### config.mk
export PLATFORM = ihp-sg13g2
export DESIGN_NAME = acc_sched_flat
export DESIGN_NICKNAME = d
export VERILOG_FILES = /design/src/rtl/acc_sched_if.sv /design/src/rtl/acc_sched.sv /design/src/flat_wrapper.sv
export SDC_FILE = /design/constraint.sdc
export NUM_CORES = 1
export LEC_CHECK = 0
export BUFFER_PORTS_ARGS = -buffer_cell sg13g2_buf_2
export CAP_MARGIN = 20
export CELL_PAD_IN_SITES_DETAIL_PLACEMENT = 1
export CELL_PAD_IN_SITES_GLOBAL_PLACEMENT = 1
export CORE_MARGIN = 20
export CORE_UTILIZATION = 49
export DETAILED_ROUTE_END_ITERATION = 8
export GPL_TIMING_DRIVEN = 1
export PLACE_DENSITY_LB_ADDON = 0.1
export REMOVE_ABC_BUFFERS = 1
export SLEW_MARGIN = 20
export SYNTH_ARGS = -nofsm -noshare
export SYNTH_HDL_FRONTEND = slang
export SYNTH_SLANG_ARGS = --single-unit
### constraint.sdc
create_clock -name clk -period 3.2 [get_ports clk]
set_input_delay 0.8 -clock clk [delete_from_list [all_inputs] [get_ports clk]]
set_output_delay 0.8 -clock clk [all_outputs]
set_load 0.02 [all_outputs]
### src/rtl/acc_sched_if.sv
// Handshake and read-port bundle between the row-accumulator issue scheduler and its buffers/sink.
// The stall_cnt member exists only when ACC_SCHED_PERF_EN is defined.
`timescale 1ns/1ps
interface acc_sched_if #(
  parameter int ADDR_W = 12
);
  logic                  start;
  logic                  src_rdy;
  logic                  out_credit;
  logic                  busy;
  logic                  done;
  logic                  ori_re;
  logic [ADDR_W-1:0]     ori_addr;
  logic                  c1_re;
  logic [ADDR_W-1:0]     c1_addr;
  logic [2:0]            c3_re;
  logic [3*ADDR_W-1:0]   c3_addr;
  logic                  out_valid;
  logic [ADDR_W-1:0]     out_addr;
`ifdef ACC_SCHED_PERF_EN
  logic [31:0]           stall_cnt;
`endif

  modport master (
`ifdef ACC_SCHED_PERF_EN
    input  stall_cnt,
`endif
    output start, src_rdy, out_credit,
    input  busy, done, ori_re, ori_addr, c1_re, c1_addr,
    input  c3_re, c3_addr, out_valid, out_addr
  );

  modport slave (
`ifdef ACC_SCHED_PERF_EN
    output stall_cnt,
`endif
    input  start, src_rdy, out_credit,
    output busy, done, ori_re, ori_addr, c1_re, c1_addr,
    output c3_re, c3_addr, out_valid, out_addr
  );
endinterface

### src/rtl/acc_sched.sv
// Issue scheduler for the row accumulator: walks (och,row) pairs, skews buffer reads and meters issue by sink credits.
// Optional ACC_SCHED_PERF_EN adds a stall_cnt counter of RUN cycles without an issue.
`timescale 1ns/1ps
module acc_sched #(
  parameter int ROWS    = 56,
  parameter int OCH     = 64,
  parameter int ADDR_W  = 12,
  parameter int CREDITS = 8
) (
  input logic      clk,
  input logic      rst,
  acc_sched_if.slave bus
);

  localparam int ROW_W = (ROWS > 1) ? $clog2(ROWS) : 1;
  localparam int OCH_W = (OCH > 1) ? $clog2(OCH) : 1;
  localparam int CRD_W = 5;
  localparam logic [ROW_W-1:0] ROW_LAST = ROW_W'(ROWS - 1);
  localparam logic [OCH_W-1:0] OCH_LAST = OCH_W'(OCH - 1);
  localparam logic [CRD_W-1:0] CRD_FULL = CRD_W'(CREDITS);

  typedef enum logic [1:0] {IDLE, RUN, DRAIN} state_t;

  // Credits never exceed the sink depth; a surplus return is dropped.
  function automatic logic [CRD_W-1:0] sat_credit(input logic [CRD_W-1:0] cur,
                                                  input logic inc, input logic dec);
    logic [CRD_W:0] sum;
    sum = {1'b0, cur} + {{CRD_W{1'b0}}, inc} - {{CRD_W{1'b0}}, dec};
    return (sum > {1'b0, CRD_FULL}) ? CRD_FULL : sum[CRD_W-1:0];
  endfunction

  state_t            state_q, state_d;
  logic [ROW_W-1:0]  row_q, row_d, row_b;
  logic [OCH_W-1:0]  och_q, och_d, och_b;
  logic [ADDR_W-1:0] addr_q, addr_d, addr_b;
  logic [CRD_W-1:0]  credit_q, credit_d, credit_b;
  logic              last_q, last_d;
  logic              busy_q, busy_d;
  logic              done_q, done_d;
  logic              can_start, issue;
  // Index n of the pipe is the stage n cycles after the ori_re cycle.
  logic [5:0]        vld_p_q, vld_p_d;
  logic [ADDR_W-1:0] addr_p_q [6];
  logic [ADDR_W-1:0] addr_p_d [6];
`ifdef ACC_SCHED_PERF_EN
  logic [31:0]       stall_q, stall_d;
`endif

  always_comb begin
    state_d   = state_q;
    last_d    = last_q;
    done_d    = 1'b0;
    can_start = (state_q == IDLE) && !done_q && bus.start;
    row_b     = can_start ? '0 : row_q;
    och_b     = can_start ? '0 : och_q;
    addr_b    = can_start ? '0 : addr_q;
    credit_b  = can_start ? CRD_FULL : credit_q;
    if (can_start) last_d = 1'b0;
    issue = (can_start && bus.src_rdy) ||
            ((state_q == RUN) && !last_q && bus.src_rdy && ((credit_q != '0) || bus.out_credit));
    credit_d = sat_credit(credit_b, bus.out_credit && !can_start, issue);
    row_d  = row_b;
    och_d  = och_b;
    addr_d = addr_b;
    if (issue) begin
      addr_d = addr_b + ADDR_W'(1);
      if (row_b == ROW_LAST) begin
        row_d = '0;
        if (och_b == OCH_LAST) last_d = 1'b1;
        else                   och_d  = och_b + OCH_W'(1);
      end else begin
        row_d = row_b + ROW_W'(1);
      end
    end
    vld_p_d     = {vld_p_q[4:0], issue};
    addr_p_d[0] = issue ? addr_b : addr_p_q[0];
    for (int i = 1; i < 6; i++) addr_p_d[i] = addr_p_q[i-1];
    case (state_q)
      IDLE:    if (can_start) state_d = RUN;
      RUN:     if (last_q) state_d = DRAIN;
      DRAIN:   if (vld_p_q[4:0] == '0) begin
                 state_d = IDLE;
                 done_d  = 1'b1;
               end
      default: state_d = IDLE;
    endcase
    // busy stays up through the done cycle so a start there is still ignored.
    busy_d = (state_d != IDLE) || done_d;
`ifdef ACC_SCHED_PERF_EN
    stall_d = can_start ? 32'd0
            : stall_q + (((state_q == RUN) && !vld_p_q[0]) ? 32'd1 : 32'd0);
`endif
  end

  always_ff @(posedge clk) begin
    if (rst) begin
      state_q  <= IDLE;
      row_q    <= '0;
      och_q    <= '0;
      addr_q   <= '0;
      credit_q <= '0;
      last_q   <= 1'b0;
      busy_q   <= 1'b0;
      done_q   <= 1'b0;
      vld_p_q  <= '0;
      for (int i = 0; i < 6; i++) addr_p_q[i] <= '0;
`ifdef ACC_SCHED_PERF_EN
      stall_q  <= '0;
`endif
    end else begin
      state_q  <= state_d;
      row_q    <= row_d;
      och_q    <= och_d;
      addr_q   <= addr_d;
      credit_q <= credit_d;
      last_q   <= last_d;
      busy_q   <= busy_d;
      done_q   <= done_d;
      vld_p_q  <= vld_p_d;
      for (int i = 0; i < 6; i++) addr_p_q[i] <= addr_p_d[i];
`ifdef ACC_SCHED_PERF_EN
      stall_q  <= stall_d;
`endif
    end
  end

  assign bus.busy      = busy_q;
  assign bus.done      = done_q;
  assign bus.ori_re    = vld_p_q[0];
  assign bus.ori_addr  = addr_p_q[0];
  assign bus.c1_re     = vld_p_q[1];
  assign bus.c1_addr   = addr_p_q[1];
  assign bus.c3_re     = vld_p_q[3:1];
  assign bus.c3_addr   = {addr_p_q[3], addr_p_q[2], addr_p_q[1]};
  assign bus.out_valid = vld_p_q[5];
  assign bus.out_addr  = addr_p_q[5];
`ifdef ACC_SCHED_PERF_EN
  assign bus.stall_cnt = stall_q;
`endif

endmodule

### src/flat_wrapper.sv
// flat-port wrapper written by rule: the top's interface ports become plain ports
module acc_sched_flat 
#(
  parameter int ROWS    = 56,
  parameter int OCH     = 64,
  parameter int ADDR_W  = 12,
  parameter int CREDITS = 8
)
  (clk, rst, bus_start, bus_src_rdy, bus_out_credit, bus_busy, bus_done, bus_ori_re, bus_ori_addr, bus_c1_re, bus_c1_addr, bus_c3_re, bus_c3_addr, bus_out_valid, bus_out_addr);
  acc_sched_if #(.ADDR_W(ADDR_W)) bus_i ();
  input logic clk;
  input logic rst;
  input wire logic [$bits(bus_i.start)-1:0] bus_start;
  input wire logic [$bits(bus_i.src_rdy)-1:0] bus_src_rdy;
  input wire logic [$bits(bus_i.out_credit)-1:0] bus_out_credit;
  output wire logic [$bits(bus_i.busy)-1:0] bus_busy;
  output wire logic [$bits(bus_i.done)-1:0] bus_done;
  output wire logic [$bits(bus_i.ori_re)-1:0] bus_ori_re;
  output wire logic [$bits(bus_i.ori_addr)-1:0] bus_ori_addr;
  output wire logic [$bits(bus_i.c1_re)-1:0] bus_c1_re;
  output wire logic [$bits(bus_i.c1_addr)-1:0] bus_c1_addr;
  output wire logic [$bits(bus_i.c3_re)-1:0] bus_c3_re;
  output wire logic [$bits(bus_i.c3_addr)-1:0] bus_c3_addr;
  output wire logic [$bits(bus_i.out_valid)-1:0] bus_out_valid;
  output wire logic [$bits(bus_i.out_addr)-1:0] bus_out_addr;
  assign bus_i.start = bus_start;
  assign bus_i.src_rdy = bus_src_rdy;
  assign bus_i.out_credit = bus_out_credit;
  assign bus_busy = bus_i.busy;
  assign bus_done = bus_i.done;
  assign bus_ori_re = bus_i.ori_re;
  assign bus_ori_addr = bus_i.ori_addr;
  assign bus_c1_re = bus_i.c1_re;
  assign bus_c1_addr = bus_i.c1_addr;
  assign bus_c3_re = bus_i.c3_re;
  assign bus_c3_addr = bus_i.c3_addr;
  assign bus_out_valid = bus_i.out_valid;
  assign bus_out_addr = bus_i.out_addr;
  acc_sched #(.ROWS(ROWS), .OCH(OCH), .ADDR_W(ADDR_W), .CREDITS(CREDITS)) u_core (.clk(clk), .rst(rst), .bus(bus_i));
endmodule
==> results.md, run 1 <==
- Die Width: 175 µm
- Total number of vias: 3212
- Worst-Margin Slew: 0.596 ns
- Metal4 routed WL: 92 µm
- Iteration-0 DRC Markers: 188
- RD Place Congestion: 0.522
- Startpoint Class: primary input
- DR pass1 iterations: 4
- Slowest CP cell: a221oi_1
- Num Clock Sinks: 112
- CP cell instances: buf_2, nand2b_2, or2_1, a221oi_1, and4_1, nand4_1, xor2_1, nor2_1
- Layout area overhead: 16.8%
- Leak pwr: 416 nW
- Most common cell in the netlist: dfrbpq_1
- PortBufs: 84
- Setup Buffers After CTS: 0
- IO Pins: 85
- Clock tree root driver cell: buf_4
- Worst setup EP type: flip-flop
- CTS Buffer Depth: 2
- CP arrival: 2.35 ns
- Setup CP Type: primary input to flip-flop
- Die height: 175 µm
- Critical path peak fanout: 8
- Crit-path max cell delay: 0.50 ns
- DRC Markers: 0
- Failing checks: max-fanout violations
- Die Area: 0.0305 mm²
- CTS tree: built
- Max-fanout violation count: 1
- Post-synthesis sequential area ratio: 61.7%
- WHS: 0.259 ns
- Yosys top cell by area: dfrbpq_1
- Vias in the first global route: 3490
- Yosys reg bits: 112
- P per Cell Area: 271 mW/mm²
- Gr usage total: 6.73%
- N_diodes: 0
- Initial Utilization: 51.5%
- Skew final: 0.00659 ns
- Top_reg_cell synth: dfrbpq_1
- Slew headroom: 76.2%
- Hold buffers post-CTS: 0
- H-tree depth: 4
- Max Cap Violations: 0
- Wire length on Metal2: 8970 µm
- Area of the mapped netlist: 0.00890 mm²
- Post-synthesis instance total: 487
- Core area: 0.0173 mm²
- Post-route ant nets: 0
- Largest net degree at the start of global routing: 17
- Initial antenna violation count: 0
- Drt total wl: 15200 µm
- HP Class: flip-flop to flip-flop
- HPWL Detailed: 12100 µm
- Run status: finished with violations
- Setup_tns: 0 ns
- Synth warn: 1
- Share of cells above drive strength 1: 16.5%
- FILL cells: 1127
- Final Setup Violations: 0
- Post-synth top cells: dfrbpq_1 (112), buf_1 (81), nor2b_1 (68), nor2_1 (36), a21oi_1 (27)
- Site row count: 34
- Largest cells by area after synthesis: dfrbpq_1 (62%), nor2b_1 (6.9%), buf_1 (6.6%)
- Post-synthesis area per instance: 18.3 µm²
- Post-synth cell types: 34
- Clock transition at path regs: 0.04 ns
- Share of the synthesized area in the top cell type: 61.7%
- Worst-Skew Late Latency: 0.33 ns
- Max IR drop VDD: 5280 µV
- Fin. Hold Viols: 0
- Metal3 WL post-DR: 6110 µm
- Maximum clock rate: 0.467 GHz
- Number of tapcells: 0
- Pins Over Slew Limit: 0
- Wirelength per Cell: 23.8 µm
- Global-route wire length before repair: 23600 µm
- Worst endpoint required time: 3.41 ns
- Number of buffers created by CTS: 17
- Post-CTS sizing: 0
- Clock period minus worst slack: 2.14 ns
- Part of the cycle the worst path needs: 66.9%
- Nets: 645
- Via/cell ratio: 5.03
- GRT overflow: 0
- RSZ-0062 raised after global routing: no
-- flip-flops by register name, indices dropped and copies added (netlist names) --
signal and count:
u_core.addr_p_q 72, u_core.credit_q 5, u_core.vld_p_q 6, u_core.row_q 6, u_core.bus.busy 1, u_core.addr_q 12
u_core.och_q 6, u_core.bus.done 1, u_core.last_q 1, u_core.state_q 2
-- cell usage in the layout (no fill, tap or decap), drive strengths merged --
cell	instances
nor4	5
inv	9
tielo	1
nor2b	68
xor2	13
or2	6
or3	1
nor3	11
a21oi	28
nand2b	8
buf	125
tiehi	112
a21o	2
a221oi	4
nand3b	3
o21ai	15
and2	10
xnor2	2
and3	5
nand3	14
nand2	26
and4	7
dfrbpq	112
a22oi	4
nand4	4
or4	1
nor2	36
mux2	6
-- logic make-up (layout without fill, tap and decap cells) --
kind of cell,count (synthesis),in the layout,share of synthesized area [%]
AO/OA/AOI/OAI,53,53,5.87
XOR/XNOR,15,15,2.45
buffers and inverters,94,134,7.73
flip-flops,112,112,61.7
multiplexers,6,6,1.24
other,2,113,0.163
AND/OR/NAND/NOR,205,205,20.9
-- critical path, delay by kind of cell --
family / cells / cell delay (ns)
AOI/OAI and AO/OA: 1 / 0.50
buffers and inverters: 1 / 0.06
xor gates and xnor gates: 1 / 0.12
and+or+nand+nor: 5 / 0.86
-- report_power, final --
part,switching (mW),total [mW],internal [mW]
clock,0.316,0.694,0.377
combinational,0.113,0.174,0.0610
sequential,0.0171,1.95,1.93
-- metrics by stage --
| stage | instances | worst slack [ns] | power, mW | instance area (µm²) | util (%) |
|---|---|---|---|---|---|
| 2_1_floorplan | 513 | 0.296 | 2.08 | 9060 | - |
| 3_3_place_gp | 621 | 0.777 | 2.14 | 10000 | 57.9 |
| 3_5_place_dp | 621 | 0.706 | 2.14 | 10000 | 57.9 |
| 4_1_cts | 638 | 1.06 | 2.84 | 10400 | 60.2 |
| 5_1_grt | 638 | 0.986 | 2.91 | 10400 | 60.2 |
| 6_report | 638 | 1.06 | 2.82 | 10400 | 60.2 |
-- layout make-up --
type | count | area, µm² | share of cell area, %
Inverter | 9 | 49.0 | 0.471
Tie cell | 113 | 820 | 7.89
Multi-Input combinational cell | 279 | 2710 | 26.1
Clock buffer | 17 | 392 | 3.77
Timing Repair Buffer | 108 | 936 | 9.01
Sequential cell | 112 | 5490 | 52.8
-- final timing paths --
| check | slack [ns] | cells past startpoint | startpoint | endpoint |
|---|---|---|---|---|
| worst max-delay path | 1.06 | 8 | bus_start | u_core.addr_q[9] |
| worst min-delay path | 0.26 | 1 | u_core.addr_p_q[4][1] | u_core.addr_p_q[5][1] |
| worst max register to register | 1.29 | 7 | u_core.credit_q[1] | u_core.addr_q[9] |
| worst min register to register | 0.26 | 1 | u_core.addr_p_q[4][1] | u_core.addr_p_q[5][1] |
-- metal layers --
| metal | up-vias | share of wire [%] | GRT usage (%) |
|---|---|---|---|
| Metal5 | - | 0 | 0 |
| Metal4 | 0 | 0.61 | 0 |
| Metal3 | 26 | 40 | 10.1 |
| Metal2 | 1365 | 59 | 17.7 |
| Metal1 | 1821 | - | - |
No activity file was read; power rests on OpenSTA's default activity.
==> run 2: changes to the inputs <==
--- a/config.mk
+++ b/config.mk
@@ -10,7 +10,7 @@
 export CELL_PAD_IN_SITES_DETAIL_PLACEMENT = 1
 export CELL_PAD_IN_SITES_GLOBAL_PLACEMENT = 1
 export CORE_MARGIN = 20
-export CORE_UTILIZATION = 49
+export CORE_UTILIZATION = 41
 export DETAILED_ROUTE_END_ITERATION = 8
 export GPL_TIMING_DRIVEN = 1
 export PLACE_DENSITY_LB_ADDON = 0.1
==> constraint.sdc (replaced) <==
create_clock -name clk -period 1.72 [get_ports clk]
set_input_delay 0.43 -clock clk [delete_from_list [all_inputs] [get_ports clk]]
set_output_delay 0.43 -clock clk [all_outputs]
set_load 0.02 [all_outputs]
==> run 2 against run 1 <==
Compared with the run above:
- the run still ends with max-fanout violations unresolved
- clock skew about the same
- first-iteration DRC count down 24%
- via count grew 3.9%
- largest power group unchanged
- highest routed layer unchanged
==> results.md, run 2 (synthesis results as in run 1) <==
- Run status: finished with violations
- Failing checks: max-fanout violations
- GRT overflow: 0 (unchanged)
- Fin area: 0.0109 mm² (+4.7%)
- Worst setup EP type: flip-flop
- Part of the cycle the worst path needs: 89.1%
- Clock tree root driver cell: buf_8
- Global-route wire length before repair: 24200 µm (+2.3%)
- Biggest regs: u_core.addr_p_q (72), u_core.addr_q (12)
- Nets: 661 (+2.5%)
- Max reg flops: 72 (unchanged)
- R2R depth: 7 (unchanged)
- Worst-Margin Slew: 0.227 ns (-0.369 ns)
- CTS Buffer Depth: 2 (unchanged)
- Fin. Hold Viols: 0 (unchanged)
- N_diodes: 0 (unchanged)
- FILL cells: 1396 (+24%)
- Core area: 0.0211 mm² (+22%)
- Max IR drop VDD: 2820 µV (-47%)
- HPWL Detailed: 11900 µm (-1.1%)
- Clock transition at path regs: 0.03 ns (about the same)
- DRC Markers: 0 (unchanged)
- Max-fanout violation count: 1 (unchanged)
- Post-route ant nets: 0 (unchanged)
- Most flop-heavy register: u_core.addr_p_q
- Critical register-to-register path startpoint: u_core.credit_q[1]
- RR Endpoint: u_core.addr_p_q[0][0]
- Net Sw Power: 0.945 mW (+110%)
- Initial Utilization: 42.2% (-9.3 points)
- Num Clock Sinks: 112 (unchanged)
- Leak pwr: 636 nW (+53%)
- Seq pwr share: 60.0% (-9.2 points)
- P per Cell Area: 557 mW/mm² (+110%)
- Number of buffers created by CTS: 17 (unchanged)
- Hold buffers post-CTS: 0 (unchanged)
- Switching Fraction: 15.6% (-0.25 points)
- Commonest cells after routing, fill and taps aside: dfrbpq_1 (112), tiehi (112), buf_2 (88), nor2b_1 (68)
- PortBufs: 84 (unchanged)
- CP arrival: 1.71 ns (-0.64 ns)
- Layout area overhead: 22.3%
- Total number of vias: 3338 (+3.9%)
- Max Cap Violations: 0 (unchanged)
- Critical path peak fanout: 7 (-1)
- Die height: 187 µm (+7.2%)
- Internal power: 5.12 mW (+120%)
- Die Width: 187 µm (+7.2%)
- Wirelength per Cell: 23.3 µm (-2.0%)
- CP endpoint: u_core.addr_p_q[0][0]
- Iteration-0 DRC Markers: 142 (-24%)
- Area of the multi-input gates: 0.00272 mm² (+0.40%)
- Final Setup Violations: 0 (unchanged)
- Gr usage total: 6.01% (-0.72 points)
- Initial antenna violation count: 0 (unchanged)
- HP Class: flip-flop to flip-flop
- Setup CP Type: flip-flop to flip-flop
- Die Area: 0.0351 mm² (+15%)
- Clock period minus worst slack: 1.53 ns
- Skew final: 0.00623 ns (-0.000365 ns)
- DR pass1 iterations: 4 (unchanged)
- Maximum clock rate: 0.653 GHz
- Final Util: 51.6% (-8.6 points)
- RSZ-0062 raised after global routing: no
- Number of tapcells: 0 (unchanged)
- Reg-to-reg slack, setup: 0.19 ns (-1.10 ns)
- Logic pwr share: 5.5% (-0.7 points)
- Slew headroom: 91.0% (+15 points)
- Pins Over Slew Limit: 0 (unchanged)
- Vias in the first global route: 3616 (+3.6%)
- Worst endpoint required time: 1.90 ns (-1.51 ns)
- Startpoint Class: flip-flop
- Hold depth: 1 (unchanged)
- Share of cells above drive strength 1: 16.8% (+0.36 points)
- Critical Path Start: u_core.credit_q[1]
- Placed Area: 0.0101 mm² (+1.2%)
- Drt total wl: 15300 µm (+0.49%)
- CTS tree: built
- Worst-Skew Late Latency: 0.30 ns (-0.03 ns)
- IO Pins: 85 (unchanged)
- Site row count: 38 (+12%)
- RD Place Congestion: 0.549 (+5.3%)
- Via/cell ratio: 5.10 (+1.4%)
- WHS: 0.258 ns (-0.00121 ns)
- Reg area: 0.00549 mm² (unchanged)
- H-tree depth: 4 (unchanged)
- Clock share of power: 34.5% (+9.9 points)
- Largest net degree at the start of global routing: 17 (unchanged)
## run 2: cell count changes in the layout (fill, tap and decap cells not counted), sizes merged
| cell | before | now |
|---|---|---|
| buf | 125 | 141 |
## run 2: worst min path at each step
stage	startpoint	end	slack [ns]
floorplan	u_core.addr_p_q[4][0]	u_core.addr_p_q[5][0]	0.24
global placement	u_core.addr_p_q[4][11]	u_core.addr_p_q[5][11]	0.25
detailed placement	u_core.addr_p_q[4][7]	u_core.addr_p_q[5][7]	0.25
CTS	u_core.addr_p_q[4][1]	u_core.addr_p_q[5][1]	0.26
global route	u_core.addr_p_q[4][4]	u_core.addr_p_q[5][4]	0.26
finish	u_core.addr_p_q[4][6]	u_core.addr_p_q[5][6]	0.26
## run 2: cell type report
type	count	area share, %
tie	113	7.54
multi-input combinational	279	25.0
timing repair buffer	124	9.74
clock buffer	17	6.89
sequential	112	50.4
inverter	9	0.450
## run 2: repair_timing
item / 4_1_cts / 5_1_grt
setup buffers: 0 / 0
gates resized for setup: 0 / 1
endpoints found under the setup margin: 0 / 9
## run 2: stage by stage
| step | worst slack [ns] | cells | setup TNS (ns) | power [mW] |
|---|---|---|---|---|
| 6_report | 0.188 | 654 | 0 | 6.06 |
| 4_1_cts | 0.0483 | 654 | 0 | 6.12 |
| 5_1_grt | 0.00420 | 654 | 0 | 6.26 |
| 2_1_floorplan | -0.814 | 513 | -15.14 | 3.86 |
| 3_5_place_dp | -0.0541 | 637 | -0.245 | 4.00 |
| 3_3_place_gp | 0.00564 | 637 | 0 | 3.99 |
## run 2: critical path, cell delays in order (launching register included)
cell      delay [ns]
dfrbpq_1        0.24
or2_1           0.19
nor4_2          0.08
a221oi_1        0.20
buf_1           0.19
buf_1           0.13
buf_1           0.18
mux2_1          0.20
## run 2: power by group through the flow
| stage | Combinational [mW] | Clock [mW] | Sequential (mW) |
|---|---|---|---|
| 2_1_floorplan | 0.171 | 0 | 3.69 |
| 3_3_place_gp | 0.324 | 0 | 3.67 |
| 3_5_place_dp | 0.330 | 0 | 3.67 |
| 4_1_cts | 0.332 | 2.15 | 3.64 |
| 5_1_grt | 0.374 | 2.24 | 3.64 |
| 6_report | 0.333 | 2.09 | 3.64 |
## run 2: metal layers
metal / global-route usage (%) / part of all wire [%] / vias to the layer above / wire length [µm]
Metal5: 0 / 0 / - / 0
Metal4: 0 / 1.3 / 0 / 199
Metal3: 9.62 / 44 / 37 / 6760
Metal2: 15.0 / 54 / 1439 / 8290
Metal1: - / - / 1862 / -
==> run 3: changes to the inputs <==
--- a/config.mk
+++ b/config.mk
@@ -5,6 +5,7 @@
 export SDC_FILE = /design/constraint.sdc
 export NUM_CORES = 1
 export LEC_CHECK = 0
+export ABC_CLOCK_PERIOD_IN_PS = 1720
 export BUFFER_PORTS_ARGS = -buffer_cell sg13g2_buf_2
 export CAP_MARGIN = 20
 export CELL_PAD_IN_SITES_DETAIL_PLACEMENT = 1
@@ -13,7 +14,7 @@
 export CORE_UTILIZATION = 41
 export DETAILED_ROUTE_END_ITERATION = 8
 export GPL_TIMING_DRIVEN = 1
-export PLACE_DENSITY_LB_ADDON = 0.1
+export PLACE_DENSITY = 0.75
 export REMOVE_ABC_BUFFERS = 1
 export SLEW_MARGIN = 20
 export SYNTH_ARGS = -nofsm -noshare
==> run 3 against run 2 <==
Compared with the run above:
- the run still ends with max-fanout violations unresolved
- clock power hardly changed
- clock skew hardly changed
- sequential share of layout area is 0.11 points higher
- sequential power hardly changed
- non-clock buffer count is 4 lower
- routed wire length is 0.96% higher
- fmax is 2.2% lower
- critical path type unchanged
- largest cell class unchanged
==> results.md, run 3 (synthesis results as in run 1) <==
- Post-route ant nets: 0 (unchanged)
- Layout area overhead: 22.1%
- Total number of vias: 3371 (+0.99%)
- Max reg flops: 72 (unchanged)
- Fin area: 0.0109 mm² (-0.22%)
- Commonest cells after routing, fill and taps aside: dfrbpq_1 (112), tiehi (112), buf_2 (87), nor2b_1 (68), nor2_1 (36)
- Clock share of power: 34.4% (about the same)
- Worst Hold Launch: u_core.addr_p_q[4][9]
- CP arrival: 1.72 ns (about the same)
- DR pass1 iterations: 4 (unchanged)
- Largest net degree at the start of global routing: 17 (unchanged)
- Placed insts: 633 (-0.63%)
- Finished Layout Cells: 650 (-0.61%)
- Seq pwr share: 60.0% (about the same)
- Initial antenna violation count: 0 (unchanged)
- Slowest CP cell: and4_1
- Failing checks: max-fanout violations
- Number of buffers created by CTS: 17 (unchanged)
- Num Clock Sinks: 112 (unchanged)
- Worst-Skew Late Latency: 0.29 ns (about the same)
- Die Width: 187 µm (unchanged)
- Post-CTS sizing: 0 (unchanged)
- Setup Buffers After CTS: 0 (unchanged)
- Hold depth: 1 (unchanged)
- PortBufs: 84 (unchanged)
- Core area: 0.0211 mm² (unchanged)
- Die Area: 0.0351 mm² (unchanged)
- Critical path peak fanout: 8 (+1)
- H-tree depth: 4 (unchanged)
- Max-fanout violation count: 1 (unchanged)
- Switching Fraction: 15.5% (-0.061 points)
- Part of the cycle the worst path needs: 91.1% (+2.0 points)
- Nets: 657 (-0.61%)
- CP delay by family, top: simple AND/OR/NAND/NOR gates
- Iteration-0 DRC Markers: 178 (+25%)
- Wirelength per Cell: 23.7 µm (+1.6%)
- Wire length on Metal2: 8880 µm (+7.2%)
- Metal4 routed WL: 162 µm (-19%)
- CP Buf/Inv Count: 1 (-2)
- Run status: finished with violations
- HPWL Detailed: 12100 µm (+1.4%)
- Setup CP Type: flip-flop to flip-flop
- Placed Area: 0.0101 mm² (-0.25%)
- R2R depth: 8 (+1)
- Cell mode on critical path: or2_1
- Skew final: 0.00588 ns (-0.000342 ns)
- Leak pwr: 635 nW (-0.18%)
- DRC Markers: 0 (unchanged)
- Worst endpoint required time: 1.87 ns (-0.03 ns)
- Fin. Hold Viols: 0 (unchanged)
- Metal3 WL post-DR: 6350 µm (-6.1%)
- Pins Over Slew Limit: 0 (unchanged)
- Drt total wl: 15400 µm (+0.96%)
- Final Setup Violations: 0 (unchanged)
- IO Pins: 85 (unchanged)
- Logic pwr share: 5.6% (about the same)
- HP Class: flip-flop to flip-flop
- Initial Utilization: 42.2% (unchanged)
- Startpoint Class: flip-flop
- Hold buffers post-CTS: 0 (unchanged)
- Share of cells above drive strength 1: 16.9% (+0.10 points)
- N_diodes: 0 (unchanged)
- Most flop-heavy register: u_core.addr_p_q
- Max IR drop VDD: 3420 µV (+21%)
- GRT overflow: 0 (unchanged)
- CTS Buffer Depth: 2 (unchanged)
- Internal power: 5.12 mW (about the same)
- Crit-path max cell delay: 0.27 ns (+0.03 ns)
- CP cell instances: or2_1, or2_1, buf_2, and3_1, and4_1, nand4_1, xor2_1, nor2_1
- Biggest regs: u_core.addr_p_q (72), u_core.addr_q (12)
- Site row count: 38 (unchanged)
- Reg-to-reg slack, setup: 0.15 ns (-0.03 ns)
- RSZ-0062 raised after global routing: no
- Max Cap Violations: 0 (unchanged)
- Critical register-to-register path startpoint: u_core.state_q[1]
- RD Place Congestion: 0.556 (+1.3%)
- P per Cell Area: 558 mW/mm² (+0.15%)
- Worst hold path endpoint: u_core.addr_p_q[5][9]
- Global-route wire length before repair: 24500 µm (+1.2%)
- Worst-Margin Slew: 0.325 ns (+0.0985 ns)
- Via/cell ratio: 5.19 (+1.6%)
- Clock period minus worst slack: 1.57 ns (+0.0339 ns)
- Worst setup EP type: flip-flop
- Gr usage total: 5.98% (-0.030 points)
- RR Endpoint: u_core.addr_q[9]
- Die height: 187 µm (unchanged)
- Net Sw Power: 0.941 mW (-0.45%)
- Number of tapcells: 0 (unchanged)
- Top sig layer: Metal4
- Slew headroom: 87.0% (-3.9 points)
- Maximum clock rate: 0.638 GHz (-2.2%)
- CTS tree: built
- Clock tree root driver cell: buf_8
- Vias in the first global route: 3634 (+0.50%)
- Clock transition at path regs: 0.03 ns (about the same)
run 3: stage by stage:
stage / setup TNS, ns / util (%) / worst slack (ns) / hold slack, ns / power [mW]
after detailed placement: -0.0621 / 47.9 / -0.0316 / 0.251 / 4.00
after CTS: 0 / 51.4 / 0.102 / 0.233 / 6.10
after floorplan: -15.14 / - / -0.814 / 0.243 / 3.86
after global placement: 0 / 47.9 / 0.0647 / 0.248 / 3.99
final: 0 / 51.5 / 0.154 / 0.257 / 6.06
after global routing: 0 / 51.5 / 0.0284 / 0.265 / 6.24
run 3: worst register-to-register path: stages (launching register included):
cell      delay [ns]
dfrbpq_1        0.24
or2_1           0.14
or2_1           0.10
buf_2           0.13
and3_1          0.14
and4_1          0.27
nand4_1         0.16
xor2_1          0.14
nor2_1          0.10
run 3: power groups by stage:
stage	Sequential, mW	Combinational, mW	Clock, mW
finish	3.63	0.338	2.09
global route	3.64	0.377	2.22
CTS	3.63	0.334	2.14
detailed placement	3.67	0.331	0
global placement	3.66	0.322	0
floorplan	3.69	0.171	0
run 3: routing by layer:
| metal | track usage [%] | vias up |
|---|---|---|
| Metal5 | 0 | - |
| Metal2 | 15.7 | 1493 |
| Metal3 | 8.95 | 31 |
| Metal1 | - | 1847 |
| Metal4 | 0.0504 | 0 |
run 3: layout make-up:
type,instances,area [µm²]
flip-flops and latches,112,5490
inverters,9,49.0
clock buffers,17,749
multi-input cells,279,2720
tie cells,113,820
fillers,1394,10200
repair buffers,120,1040
run 3: worst max-delay path by stage:
stage	start	end	slack, ns	cells after the start
final	u_core.state_q[1]	u_core.addr_q[9]	0.15	8
after global routing	u_core.credit_q[1]	u_core.addr_q[9]	0.03	7
after detailed placement	bus_start	u_core.addr_q[10]	-0.03	10
after floorplan	bus_start	u_core.addr_q[9]	-0.81	7
after global placement	bus_start	u_core.addr_p_q[0][6]	0.06	8
after CTS	u_core.credit_q[1]	u_core.addr_p_q[0][2]	0.10	8
